$ cat src/rtl/asip_pkg.sv
// Shared ASIP definitions: instruction/PC widths, fetch FSM states and instruction class codes.
// Imported by every ASIP pipeline block.
package asip_pkg;

  localparam int                 INSTR_W   = 32;
  localparam int                 PC_W      = 27;
  localparam logic [INSTR_W-1:0] NOP_INSTR = 32'h0;
  localparam logic [4:0]         OPC_HALT  = 5'b10111;

  typedef enum logic [1:0] {
    FILL   = 2'b00,
    RUN    = 2'b01,
    HALTED = 2'b10
  } fetch_state_t;

  typedef enum logic [1:0] {
    ITYPE_R = 2'b00,
    ITYPE_I = 2'b01,
    ITYPE_J = 2'b10,
    ITYPE_V = 2'b11
  } instr_type_t;

  function automatic logic [4:0] opcode_of(input logic [INSTR_W-1:0] word);
    return word[INSTR_W-1:INSTR_W-5];
  endfunction

endpackage

$ cat src/rtl/instr_fetch_unit.sv
// Instruction fetch: owns the PC, drives the 1-cycle synchronous instruction ROM and
// presents one instruction per cycle, handling stalls, squashes, jump redirects and HALT.
module instr_fetch_unit #(
  parameter int                PC_W     = 27,
  parameter logic [PC_W-1:0]   RESET_PC = '0,
  parameter logic [4:0]        HALT_OPC = asip_pkg::OPC_HALT
) (
  input  logic                           clk,
  input  logic                           rst,
  input  logic                           stall,
  input  logic                           flush,
  input  logic                           redirect_en,
  input  logic [PC_W-1:0]                redirect_pc,
  output logic [PC_W-1:0]                imem_addr,
  input  logic [asip_pkg::INSTR_W-1:0]   imem_rdata,
  output logic [asip_pkg::INSTR_W-1:0]   instr,
  output logic                           instr_valid,
  output logic [PC_W-1:0]                instr_pc,
  output logic                           halted
);
  import asip_pkg::*;

  fetch_state_t    state_q, state_d;
  logic [PC_W-1:0] fetch_pc, fetch_d;
  logic [PC_W-1:0] disp_pc, disp_d;
  logic            valid_q, valid_d;
  logic            halt_hit;

  // During a stall the displayed address is re-issued so imem_rdata stays put.
  assign imem_addr   = redirect_en ? redirect_pc : (stall ? disp_pc : fetch_pc);
  assign instr_valid = valid_q && (state_q != HALTED) && !flush && !redirect_en;
  assign instr       = instr_valid ? imem_rdata : NOP_INSTR;
  assign instr_pc    = disp_pc;
  assign halted      = (state_q == HALTED);
  assign halt_hit    = instr_valid && (opcode_of(imem_rdata) == HALT_OPC) && !stall;

  always_comb begin
    state_d = state_q;
    fetch_d = fetch_pc;
    disp_d  = disp_pc;
    valid_d = valid_q;
    if (redirect_en) begin
      disp_d  = redirect_pc;
      fetch_d = redirect_pc + 1'b1;
      valid_d = 1'b1;
      state_d = RUN;
    end else begin
      case (state_q)
        FILL: begin
          disp_d  = fetch_pc;
          fetch_d = fetch_pc + 1'b1;
          valid_d = 1'b1;
          state_d = RUN;
        end
        RUN: begin
          if (!stall) begin
            if (halt_hit) begin
              state_d = HALTED;
            end else begin
              disp_d  = fetch_pc;
              fetch_d = fetch_pc + 1'b1;
              valid_d = 1'b1;
            end
          end
        end
        HALTED: ;
        default: state_d = FILL;
      endcase
    end
  end

  always_ff @(posedge clk or negedge rst) begin
    if (!rst) begin
      state_q  <= FILL;
      fetch_pc <= RESET_PC;
      disp_pc  <= RESET_PC;
      valid_q  <= 1'b0;
    end else begin
      state_q  <= state_d;
      fetch_pc <= fetch_d;
      disp_pc  <= disp_d;
      valid_q  <= valid_d;
    end
  end

endmodule

$ cat config.mk
export PLATFORM = ihp-sg13g2
export DESIGN_NAME = instr_fetch_unit
export DESIGN_NICKNAME = d
export VERILOG_FILES = /design/src/rtl/asip_pkg.sv /design/src/rtl/instr_fetch_unit.sv
export SDC_FILE = /design/constraint.sdc
export NUM_CORES = 1
export LEC_CHECK = 0
export ABC_AREA = 1
export BUFFER_PORTS_ARGS = -buffer_cell sg13g2_buf_1
export CAP_MARGIN = 10
export CORE_MARGIN = 18
export CORE_UTILIZATION = 55
export DETAILED_ROUTE_END_ITERATION = 10
export PLACE_DENSITY_LB_ADDON = 0.25
export SETUP_SLACK_MARGIN = 0.02
export SKIP_LAST_GASP = 1
export SYNTH_ARGS = -nofsm -noshare
export SYNTH_HDL_FRONTEND = slang
export SYNTH_SLANG_ARGS = --single-unit
$ cat constraint.sdc
create_clock -name clk -period 6.2 [get_ports clk]
set_input_delay 1.86 -clock clk [delete_from_list [all_inputs] [get_ports clk]]
set_output_delay 1.86 -clock clk [all_outputs]
set_load 0.01 [all_outputs]
* Yosys cells after proc, flatten, opt, wreduce, memory -nomap -nowiden
Index checks and enable logic that the tools add are counted.
** Operators by class
- Add/subtract/negate cells :: 2
- Equal/unequal tests :: 8
- Muxes and demuxes :: 19
- Reduce and logical (&&, ||, !) cells :: 12
** Operator list (number)
- $mux 27 :: 8
- $pmux 27 s2 :: 2
- $add 27x1->27 const B :: 2
- $mux 32 :: 1
- $ne 3x3->1 const B :: 3
- $mux 2 :: 3
- $pmux 2 s3 :: 1
- $reduce_and 3->1 :: 2
- $eq 5x5->1 const B :: 1
- $logic_and 1x1->1 :: 5
- $ne 2x2->1 const B :: 2
- $logic_not 1->1 :: 3
- $mux 1 :: 3
- $reduce_bool 3->1 :: 1
- $eq 2x1->1 const B :: 1
- $eq 2x2->1 const B :: 1
- $logic_not 2->1 :: 1
- $pmux 1 s2 :: 1
** Storage, ports and cells
- Flip-flop bits (word level) :: 57

* Longest topological paths before layout
Gate-level depths: netlist of run 1.
- Depth in word-level cells :: 10
- Mapped depth :: 18
- Depth with buffers taken out :: 17

* Worst setup path before layout of run 1
OpenSTA, ideal clock, no wires.
- Path type :: in2out
- Start :: input redirect_en
- End :: output imem_addr[22]
- Arrival time :: 2.880 ns
- Required time :: 4.340 ns
- Path slack :: 1.460 ns
- Cell stages on the path :: 8
- Path buffers :: 6
- Path through :: buf_16 > buf_4 > buf_1 > buf_1 > buf_1 > buf_1 > nand2_1 > o21ai_1
** On the way
- Cells in the longest elaborated chain, start to end :: 1
** RTL lines
- from (decl) :: line instr_fetch_unit.sv:12 : input logic redirect_en,
- $mux 27 :: line instr_fetch_unit.sv:30 : assign imem_addr = redirect_en ? redirect_pc : (stall ? disp_pc : fetch_pc);
- to (decl) :: line instr_fetch_unit.sv:14 : output logic [PC_W-1:0] imem_addr,
No other way between the ends.

* Worst setup path in the final report of run 1
- Start :: input redirect_en
- End :: output imem_addr[17]
Same word-level chain as after synthesis.

==> run_results.csv, run 1 <==
group,metric,value,unit
route,wl_metal3,7000,microns
synthesis,yosysUniqueCellTypes,26,
setup_path,critPathKind,"input port to primary output",
route,drc_errors,0,
sta,finClkSkew,0.00343,ns
setup_path,cp_max_fo,8,
clocking,clkTransAtPathRegs,0.03,ns
outcome,violations,"max-fanout violations",
setup_path,slowest_stage,"buf_1",
synthesis,ys_ff_latch,57,
global_route,grt_pass1_wl,25400,microns
global_route,grt_max_degree,17,
setup_path,worst-r2r-cell-count,15,
cells_and_area,layout-drive-gt1-share,5.56,%
cells_and_area,final_common_cell,"buf_1",
clocking,holdBufCountCts,0,
cells_and_area,syn2layout_area_growth,24.3,%
setup_path,reg2reg_from,"fetch_pc[2]",
power,ir_worst_vdd,1.43,mV
floorplanning,die_w,145,microns
sta,timing.final.setup_violations,0,
sta,drv_fanout,1,
floorplanning,fp.dieH,145,microns
sta,whs,0.282,ns
job,cap_viol_max_count,0,
synthesis,ys_warn_count,1,
sta,max_freq,196,MHz
setup_path,r2r-end,"fetch_pc[20]",
cells_and_area,nFillCells,602,
floorplanning,die-area,21200,sq um
clocking,worstSkewPairLatency,0.33,ns
global_route,grt_pass1_vias,3823,
placed_design,portBuffers,151,
synthesis,synth.avg_cell_area,13.0,sq um
route,dr.pass1.iters,4,
floorplanning,io_pins,152,
route,post_drt_wl_per_cell,22.9,microns
setup_path,cp-start-kind,"input port",
clocking,cts_tree,"built",
sta,finalCritPeriodShare,82.3,%
cells_and_area,final_cell_mix,"197 x buf_1, 113 x o21ai_1, 79 x nand2_1",
clocking,numCtsBuffers,17,
setup_path,crit_path_end,"imem_addr[17]",
clocking,cts_resized,0,
setup_path,r2r_setup_slack,4.02,ns
placed_design,detailed_place_hpwl,13200,microns
setup_path,cp_common_cell,"buf_1",
setup_path,cp_slowest_stage_delay,0.21,ns
route,totalWireLength,16100,microns
setup_path,cp.arrival,3.24,ns
setup_path,cp-end-kind,"primary output",
sta,fin_setup_tns,0,ns
sta,tightest_slew,0.291,ns
floorplanning,rows,28,
route,drt_iter0_drc,288,
global_route,gr-usage-all-layers,10.5,%
clocking,clockBufferDepth,2,
outcome,status,"complete, but fails checks",
hold_path,worst_hold_path_type,"register to register",
floorplanning,tapCellCount,0,
clocking,htree_levels,4,
power,p_leak,251,nW
synthesis,ys_seq_area_share,42.4,%
sta,min_period,5.10,ns
cells_and_area,postLayoutCoreUtil,71.1,%
floorplanning,design.core.area,11500,sq um
setup_path,critPathRequiredTime,4.34,ns
sta,rsz0062_at_grt,"false",
placed_design,place.gp.congestion,0.631,
route,via_per_inst,5.67,
synthesis,synth_nets,573,
cells_and_area,fin_nets,761,
clocking,cts_setup_buffers,0,
global_route,antenna_found_initial,0,
sta,hold_violations,0,
global_route,grt_overflow,0,
route,wl_metal4,636,microns
clocking,cts-root-buf,"buf_4",
floorplanning,initial_utilization,57.2,%
power,cellPowerDensity,128,nW/um^2
setup_path,setup.worst_path.start,"redirect_en",
setup_path,path_cells,"buf_1, buf_1, buf_1, buf_1, buf_1, buf_1, nand2_1, o21ai_1, buf_1",
clocking,clock-sinks,57,
route,vias,3981,
route,postRouteAntennaNets,0,
cells_and_area,diodes,0,
sta,relSlewSlack,88.4,%
route,wl_metal2,8450,microns
route,top_layer,"Metal5",
synthesis,syn-cell-area,6590,sq um
sta,drv_slew,0,
synthesis,syn_inst,509,
power,power.total,1.05,mW
[sequential cells by signal, indices dropped and copies added, names as in the netlist]
signal,cells
fetch_pc,27
instr_pc,27
state_q,2
valid_q,1
[metal layers]
layer / GRT usage [%] / vias to the layer above
Metal1: - / 2068
Metal2: 28.3 / 1775
Metal3: 15.3 / 136
Metal4: 0 / 2
Metal5: 0 / -
[worst max-delay path: cells and delay by family]
kind                   cells  cell delay [ns]
AOI/OAI and AO/OA          1             0.06
buffers and inverters      7             1.21
and+or+nand+nor            1             0.11
[synthesized netlist by cell type]
| cell type | n | area (sq um) |
|---|---|---|
| nand4_1 | 5 | 54.4 |
| inv_1 | 61 | 332 |
| nand2b_1 | 5 | 45.4 |
| nand2_2 | 13 | 142 |
| and2_1 | 1 | 9.07 |
| nor3_2 | 5 | 81.6 |
| dfrbpq_1 | 57 | 2790 |
| a21oi_1 | 18 | 163 |
| nor2_2 | 2 | 21.8 |
| nor2_1 | 57 | 414 |
| o21ai_1 | 113 | 1030 |
| a221oi_1 | 1 | 14.5 |
| buf_1 | 24 | 174 |
| buf_2 | 1 | 9.07 |
| nor2b_1 | 32 | 290 |
| inv_8 | 1 | 18.1 |
| nand2_1 | 79 | 573 |
| inv_2 | 1 | 7.26 |
| nand3_1 | 13 | 118 |
| buf_4 | 2 | 29.0 |
| nor3_1 | 3 | 27.2 |
| buf_16 | 1 | 45.4 |
| xnor2_1 | 4 | 58.1 |
| mux2_1 | 4 | 72.6 |
| a21o_1 | 3 | 38.1 |
| nand3b_1 | 3 | 38.1 |
[worst min-delay path by stage]
stage,to,depth (start not counted),slack [ns],from
after detailed placement,valid_q,1,0.28,valid_q
after floorplan,valid_q,1,0.26,valid_q
final,valid_q,1,0.28,valid_q
after CTS,valid_q,1,0.28,valid_q
after global placement,valid_q,1,0.27,valid_q
after global routing,valid_q,1,0.30,valid_q
[where the power goes]
part	internal [mW]	switching (mW)
logic	0.0636	0.104
registers	0.551	0.0235
clock network	0.197	0.111
total	0.812	0.238
[area by class of cell]
| type | count | area [sq um] | area share, % |
|---|---|---|---|
| Clock inverter | 7 | 38.1 | 0.465 |
| Timing Repair Buffer | 197 | 1430 | 17.4 |
| Sequential cell | 57 | 2790 | 34.1 |
| Clock buffer | 17 | 392 | 4.78 |
| Inverter | 63 | 357 | 4.36 |
| Multi-Input combinational cell | 361 | 3190 | 38.9 |
[cell families (layout without fill, tap and decap cells)]
| logic type | Yosys count | in the layout | synth area share (%) |
|---|---|---|---|
| simple gates | 218 | 218 | 27.5 |
| compound gates | 135 | 135 | 18.8 |
| buf+inv | 91 | 284 | 9.33 |
| flops | 57 | 57 | 42.4 |
| xor+xnor | 4 | 4 | 0.881 |
| mux | 4 | 4 | 1.10 |
[per-stage QoR]
| step | worst slack, ns | cell area [sq um] | instances |
|---|---|---|---|
| floorplan | 1.46 | 6590 | 509 |
| global placement | 1.19 | 7770 | 678 |
| detailed placement | 1.11 | 7770 | 678 |
| CTS | 1.11 | 8200 | 702 |
| global route | 0.936 | 8200 | 702 |
| finish | 1.10 | 8200 | 702 |
No activity file was read; power rests on OpenSTA's default activity.
==> inputs of run 2 (changes only) <==
--- a/config.mk
+++ b/config.mk
@@ -9,7 +9,7 @@
 export BUFFER_PORTS_ARGS = -buffer_cell sg13g2_buf_1
 export CAP_MARGIN = 10
 export CORE_MARGIN = 18
-export CORE_UTILIZATION = 55
+export CORE_UTILIZATION = 51
 export DETAILED_ROUTE_END_ITERATION = 10
 export PLACE_DENSITY_LB_ADDON = 0.25
 export SETUP_SLACK_MARGIN = 0.02
==> constraint.sdc (replaced) <==
create_clock -name clk -period 5 [get_ports clk]
set_input_delay 1.5 -clock clk [delete_from_list [all_inputs] [get_ports clk]]
set_output_delay 1.5 -clock clk [all_outputs]
set_load 0.01 [all_outputs]
==> run 2 against run 1 <==
  * Total power is 24% higher
  * Non-clock buffer count increased by 2
  * Setup slack got worse by 0.14 ns
  * Register-to-register slack worse by 1.2 ns
  * First-iteration DRC count down 12%
  * Sequential power increased by 24%
  * Final area is 0.18% higher
  * The run still ends with max-fanout violations unresolved
==> run_results.csv, run 2 (synthesis gave the netlist of run 1 again) <==
group,metric,value,unit
outcome,status,"complete, but fails checks",
outcome,violations,"max-fanout violations",
route,post_drt_wl_per_cell,22.6,microns
sta,drv_slew,0,
setup_path,slowest_stage,"buf_1",
sta,finalCritPeriodShare,80.9,%
setup_path,path_buf_inv,7,
setup_path,cp.arrival,2.54,ns
route,vias,3920,
sta,drv_fanout,1,
sta,min_period,4.04,ns
global_route,grt_pass1_vias,3940,
clocking,numCtsBuffers,17,
cells_and_area,nFillCells,645,
placed_design,place.gp.congestion,0.540,
clocking,worstSkewPairLatency,0.33,ns
sta,max_freq,247,MHz
cells_and_area,diodes,0,
sta,relSlewSlack,89.3,%
setup_path,cpLargestDelayFamily,"buffers and inverters",
sta,rsz0062_at_grt,"false",
setup_path,cp_common_cell,"buf_1",
setup_path,cp_max_fo,8,
sta,finClkSkew,0.00506,ns
global_route,antenna_found_initial,0,
floorplanning,initial_utilization,53.1,%
floorplanning,design.core.area,12400,sq um
clocking,cts-root-buf,"buf_4",
floorplanning,die_w,150,microns
clocking,clock-sinks,57,
setup_path,cp-end-kind,"primary output",
route,drt_iter0_drc,254,
clocking,cts_resized,0,
power,ir_worst_vdd,2.62,mV
power,cellPowerDensity,158,nW/um^2
cells_and_area,final_common_cell,"buf_1",
global_route,gr-usage-all-layers,9.69,%
placed_design,portBuffers,151,
route,totalWireLength,15900,microns
floorplanning,die-area,22400,sq um
clocking,cts_tree,"built",
hold_path,worst_hold_path_type,"register to register",
floorplanning,io_pins,152,
setup_path,cp-start-kind,"input port",
job,cap_viol_max_count,0,
floorplanning,fp.dieH,150,microns
setup_path,critPathRequiredTime,3.50,ns
route,postRouteAntennaNets,0,
cells_and_area,syn2layout_area_growth,24.5,%
clocking,clkTransAtPathRegs,0.03,ns
clocking,clockBufferDepth,2,
route,drc_errors,0,
power,p_leak,311,nW
clocking,cts_setup_buffers,0,
clocking,htree_levels,4,
cells_and_area,multi_input_area,3190,sq um
cells_and_area,final_cell_mix,"199 x buf_1, 113 x o21ai_1, 79 x nand2_1",
global_route,grt_overflow,0,
placed_design,detailed_place_hpwl,12900,microns
route,dr.pass1.iters,4,
floorplanning,rows,29,
cells_and_area,postLayoutCoreUtil,66.1,%
sta,hold_violations,0,
setup_path,cp_slowest_stage_delay,0.14,ns
sta,tightest_slew,0.268,ns
cells_and_area,seqCellArea,2790,sq um
sta,timing.final.setup_violations,0,
clocking,holdBufCountCts,0,
route,via_per_inst,5.57,
global_route,grt_pass1_wl,24900,microns
sta,fin_setup_tns,0,ns
floorplanning,tapCellCount,0,
setup_path,critPathKind,"input port to primary output",
global_route,grt_max_degree,17,
cells_and_area,fin_nets,763,
cells_and_area,layout-drive-gt1-share,5.54,%
setup_path,path_cells,"buf_1, inv_8, nand3b_1, nor2_1, inv_1, buf_1, buf_1, buf_1, nor2b_1, buf_1",
run 2: final cells by class:
type	instances	area share, %
inverter	63	4.35
timing repair buffer	199	17.6
multi-input combinational	361	38.8
clock buffer	17	4.77
clock inverter	7	0.464
sequential	57	34.0
run 2: path summary, 6_finish.rpt:
path	start	to	slack, ns	cells past startpoint
worst max-delay path	redirect_en	instr[16]	0.96	10
worst min-delay path	valid_q	valid_q	0.29	1
worst max register to register	fetch_pc[1]	fetch_pc[24]	2.81	15
worst min register to register	valid_q	valid_q	0.29	1
max in group asynchronous	rst	fetch_pc[9]	2.91	3
min in group asynchronous	rst	fetch_pc[21]	1.50	1
run 2: worst reg2reg max path, stage delays in order (launching register included):
cell and delay, ns:
dfrbpq_1 0.21, nand2_2 0.07, nand2_2 0.06, nand2_2 0.09, nor3_2 0.10, nand4_1 0.23, nor3_2 0.26, nand4_1 0.22
nor3_2 0.13, nand4_1 0.15, nor3_2 0.18, nand2_1 0.13, nand2_2 0.07, nand2_1 0.08, nand2_1 0.05, nand2_1 0.06
run 2: where the power goes:
group | switching, mW | internal (mW)
Sequential | 0.0283 | 0.683
Clock | 0.137 | 0.245
Combinational | 0.127 | 0.0791
run 2: stage by stage:
| step | cells | instance area, sq um | hold WS [ns] | total power [mW] | setup WS (ns) |
|---|---|---|---|---|---|
| 3_5_place_dp | 680 | 7780 | 0.280 | 0.923 | 0.953 |
| 6_report | 704 | 8210 | 0.292 | 1.30 | 0.957 |
| 4_1_cts | 704 | 8210 | 0.290 | 1.31 | 0.945 |
| 5_1_grt | 704 | 8210 | 0.306 | 1.36 | 0.809 |
| 2_1_floorplan | 509 | 6590 | 0.263 | 0.838 | 0.980 |
| 3_3_place_gp | 680 | 7780 | 0.280 | 0.916 | 0.983 |
run 2: routing by layer:
| layer | vias up | GRT usage [%] | part of all wire (%) | routed length, microns |
|---|---|---|---|---|
| Metal1 | 2069 | - | - | - |
| Metal5 | - | 0 | 0.088 | 14 |
| Metal2 | 1771 | 24.3 | 53 | 8380 |
| Metal3 | 75 | 15.4 | 45 | 7200 |
| Metal4 | 5 | 0.0827 | 1.8 | 287 |
==> inputs of run 3 (changes only) <==
--- a/config.mk
+++ b/config.mk
@@ -5,11 +5,11 @@
 export SDC_FILE = /design/constraint.sdc
 export NUM_CORES = 1
 export LEC_CHECK = 0
-export ABC_AREA = 1
+export ABC_AREA = 0
 export BUFFER_PORTS_ARGS = -buffer_cell sg13g2_buf_1
 export CAP_MARGIN = 10
 export CORE_MARGIN = 18
-export CORE_UTILIZATION = 51
+export CORE_UTILIZATION = 54
 export DETAILED_ROUTE_END_ITERATION = 10
 export PLACE_DENSITY_LB_ADDON = 0.25
 export SETUP_SLACK_MARGIN = 0.02
==> constraint.sdc (replaced) <==
create_clock -name clk -period 4.25 [get_ports clk]
set_input_delay 1.275 -clock clk [delete_from_list [all_inputs] [get_ports clk]]
set_output_delay 1.275 -clock clk [all_outputs]
set_load 0.01 [all_outputs]
==> run 3 against run 2 <==
  * Die area up 8.9%
  * Setup slack got worse by 0.39 ns
  * Total power up 21%
  * Synthesized area is 18% higher
  * Sequential power grew 17%
  * The flow still finishes with violations (max-fanout violations)
  * Flip-flop and latch count did not move
  * Critical path depth shrank 2
==> run_results.csv, run 3 <==
group,metric,value,unit
outcome,status,"complete, but fails checks",
outcome,violations,"max-fanout violations",
synthesis,ys_ff_latch,57,
clocking,worstSkewPairLatency,0.33,ns
route,totalWireLength,19200,microns
sta,hold_violations,0,
sta,rsz0062_at_grt,"false",
cells_and_area,fin_nets,820,
sta,relSlewSlack,80.7,%
global_route,grt_pass1_vias,4520,
placed_design,detailed_place_hpwl,15800,microns
synthesis,synth_ff_type,"dfrbpq_1",
sta,timing.final.setup_violations,0,
floorplanning,design.core.area,14000,sq um
setup_path,reg2reg_from,"fetch_pc[0]",
route,via_per_inst,6.20,
setup_path,setup.worst_path.start,"redirect_en",
power,cellPowerDensity,169,nW/um^2
sta,drv_fanout,1,
route,dr.pass1.iters,4,
setup_path,cp.arrival,2.41,ns
clocking,clockBufferDepth,2,
clocking,htree_levels,4,
cells_and_area,multi_input_area,4350,sq um
synthesis,ys_seq_area_share,35.8,%
setup_path,cp-start-kind,"input port",
synthesis,synth_top_area_cell,"dfrbpq_1",
hold_path,worst_hold_path_type,"register to register",
cells_and_area,final_cell_mix,"213 x buf_1, 77 x o21ai_1, 73 x nand2_1",
synthesis,syn-cell-area,7800,sq um
cells_and_area,final_common_cell,"buf_1",
clocking,clock-sinks,57,
cells_and_area,diodes,0,
setup_path,crit_path_end,"imem_addr[9]",
sta,max_freq,272,MHz
cells_and_area,layout-drive-gt1-share,3.15,%
global_route,gr-usage-all-layers,10.8,%
route,postRouteAntennaNets,0,
clocking,numCtsBuffers,17,
floorplanning,rows,31,
setup_path,critPathRequiredTime,2.97,ns
synthesis,synthMostInstantiatedCell,"o21ai_1",
synthesis,yosysUniqueCellTypes,34,
power,ir_worst_vdd,2.76,mV
placed_design,place.gp.congestion,0.517,
clocking,cts_setup_buffers,0,
floorplanning,io_pins,152,
clocking,cts_resized,0,
placed_design,place_ws,0.611,ns
clocking,clkTransAtPathRegs,0.03,ns
cells_and_area,seqCellArea,2790,sq um
hold_path,hold_depth,2,
route,vias,4717,
global_route,grt_overflow,0,
synthesis,synth_top_area_share,35.8,%
sta,fin_setup_tns,0,ns
setup_path,cp_max_fo,8,
sta,fin_ws,0.567,ns
cells_and_area,finalNonFillerCells,761,
global_route,grt_pass1_wl,30300,microns
job,cap_viol_max_count,0,
setup_path,worst-r2r-cell-count,8,
cells_and_area,postLayoutCoreUtil,66.1,%
sta,min_period,3.68,ns
setup_path,critPathKind,"input port to primary output",
sta,tightest_slew,0.483,ns
placed_design,portBuffers,151,
floorplanning,die-area,24400,sq um
floorplanning,die_w,156,microns
setup_path,cp-end-kind,"primary output",
synthesis,synthTopCellsByArea,"dfrbpq_1 36%, o21ai_1 9.0%, nand2_1 6.8%",
clocking,cts-root-buf,"buf_4",
power,p_leak,348,nW
synthesis,synth.avg_cell_area,13.8,sq um
route,drt_iter0_drc,288,
floorplanning,fp.dieH,156,microns
synthesis,synth_common_cells,"77 x o21ai_1, 73 x nand2_1, 57 x dfrbpq_1, 50 x a21oi_1, 47 x and2_1",
route,drc_errors,0,
synthesis,synth_nets,630,
sta,drv_slew,0,
setup_path,r2r_setup_slack,2.21,ns
global_route,antenna_found_initial,0,
setup_path,r2r-end,"fetch_pc[16]",
floorplanning,initial_utilization,55.7,%
synthesis,syn_inst,566,
route,post_drt_wl_per_cell,25.3,microns
floorplanning,tapCellCount,0,
synthesis,ys_warn_count,1,
sta,finClkSkew,0.00486,ns
clocking,holdBufCountCts,0,
cells_and_area,syn2layout_area_growth,18.6,%
sta,finalCritPeriodShare,86.7,%
clocking,cts_tree,"built",
global_route,grt_max_degree,17,
cells_and_area,nFillCells,727,
placed_design,dp.cells,737,
run 3: changes by cell type in the layout (fill, tap and decap cells not counted), sizes merged, moves of 9 or more:
cell / before / now
buf: 216 / 232
a22oi: 0 / 16
and2: 1 / 48
nand2: 92 / 73
nand4: 5 / 19
inv: 70 / 28
a21oi: 18 / 51
o21ai: 113 / 77
mux2: 4 / 20
nor2: 59 / 23
a21o: 3 / 12
run 3: report_power, final:
part	internal [mW]	switching, mW
Clock	0.288	0.170
Sequential	0.795	0.0406
Combinational	0.117	0.157
run 3: layer usage:
| metal | wire length [microns] | GRT usage [%] | up-vias |
|---|---|---|---|
| Metal5 | 0 | 0 | - |
| Metal4 | 760 | 0.151 | 0 |
| Metal3 | 8750 | 16.2 | 145 |
| Metal2 | 9720 | 28.4 | 2181 |
| Metal1 | - | - | 2391 |
run 3: how the worst min path moves through the flow:
stage / slack (ns) / from / to
floorplan: 0.27 / fetch_pc[12] / fetch_pc[12]
global placement: 0.28 / instr_pc[22] / instr_pc[22]
detailed placement: 0.29 / instr_pc[22] / instr_pc[22]
CTS: 0.30 / instr_pc[22] / instr_pc[22]
global route: 0.31 / instr_pc[25] / instr_pc[25]
finish: 0.30 / instr_pc[22] / instr_pc[22]
run 3: area by class of cell:
class	count	area share [%]
Sequential cell	57	30.2
Inverter	21	1.24
Timing Repair Buffer	215	17.0
Clock inverter	7	0.412
Clock buffer	17	4.24
Multi-Input combinational cell	444	47.0
run 3: worst max-delay path: stages:
cell	delay (ns)
buf_1	0.10
buf_1	0.19
buf_1	0.17
buf_1	0.16
buf_1	0.19
nand2_1	0.12
o21ai_1	0.08
buf_1	0.12
run 3: kinds of logic (layout without fill, tap and decap cells):
logic type / after synthesis / count (layout) / share of synthesized area, %
compound gates: 160 / 160 / 19.9
xor+xnor: 18 / 18 / 3.35
buf+inv: 65 / 260 / 8.51
flops: 57 / 57 / 35.8
mux: 20 / 20 / 4.65
simple gates: 246 / 246 / 27.8
run 3: per-stage QoR:
step	area, sq um	power (mW)	hold WS [ns]
floorplan	7800	1.01	0.270
global placement	8820	1.10	0.283
detailed placement	8820	1.11	0.288
CTS	9250	1.57	0.298
global route	9250	1.64	0.314
finish	9250	1.57	0.295
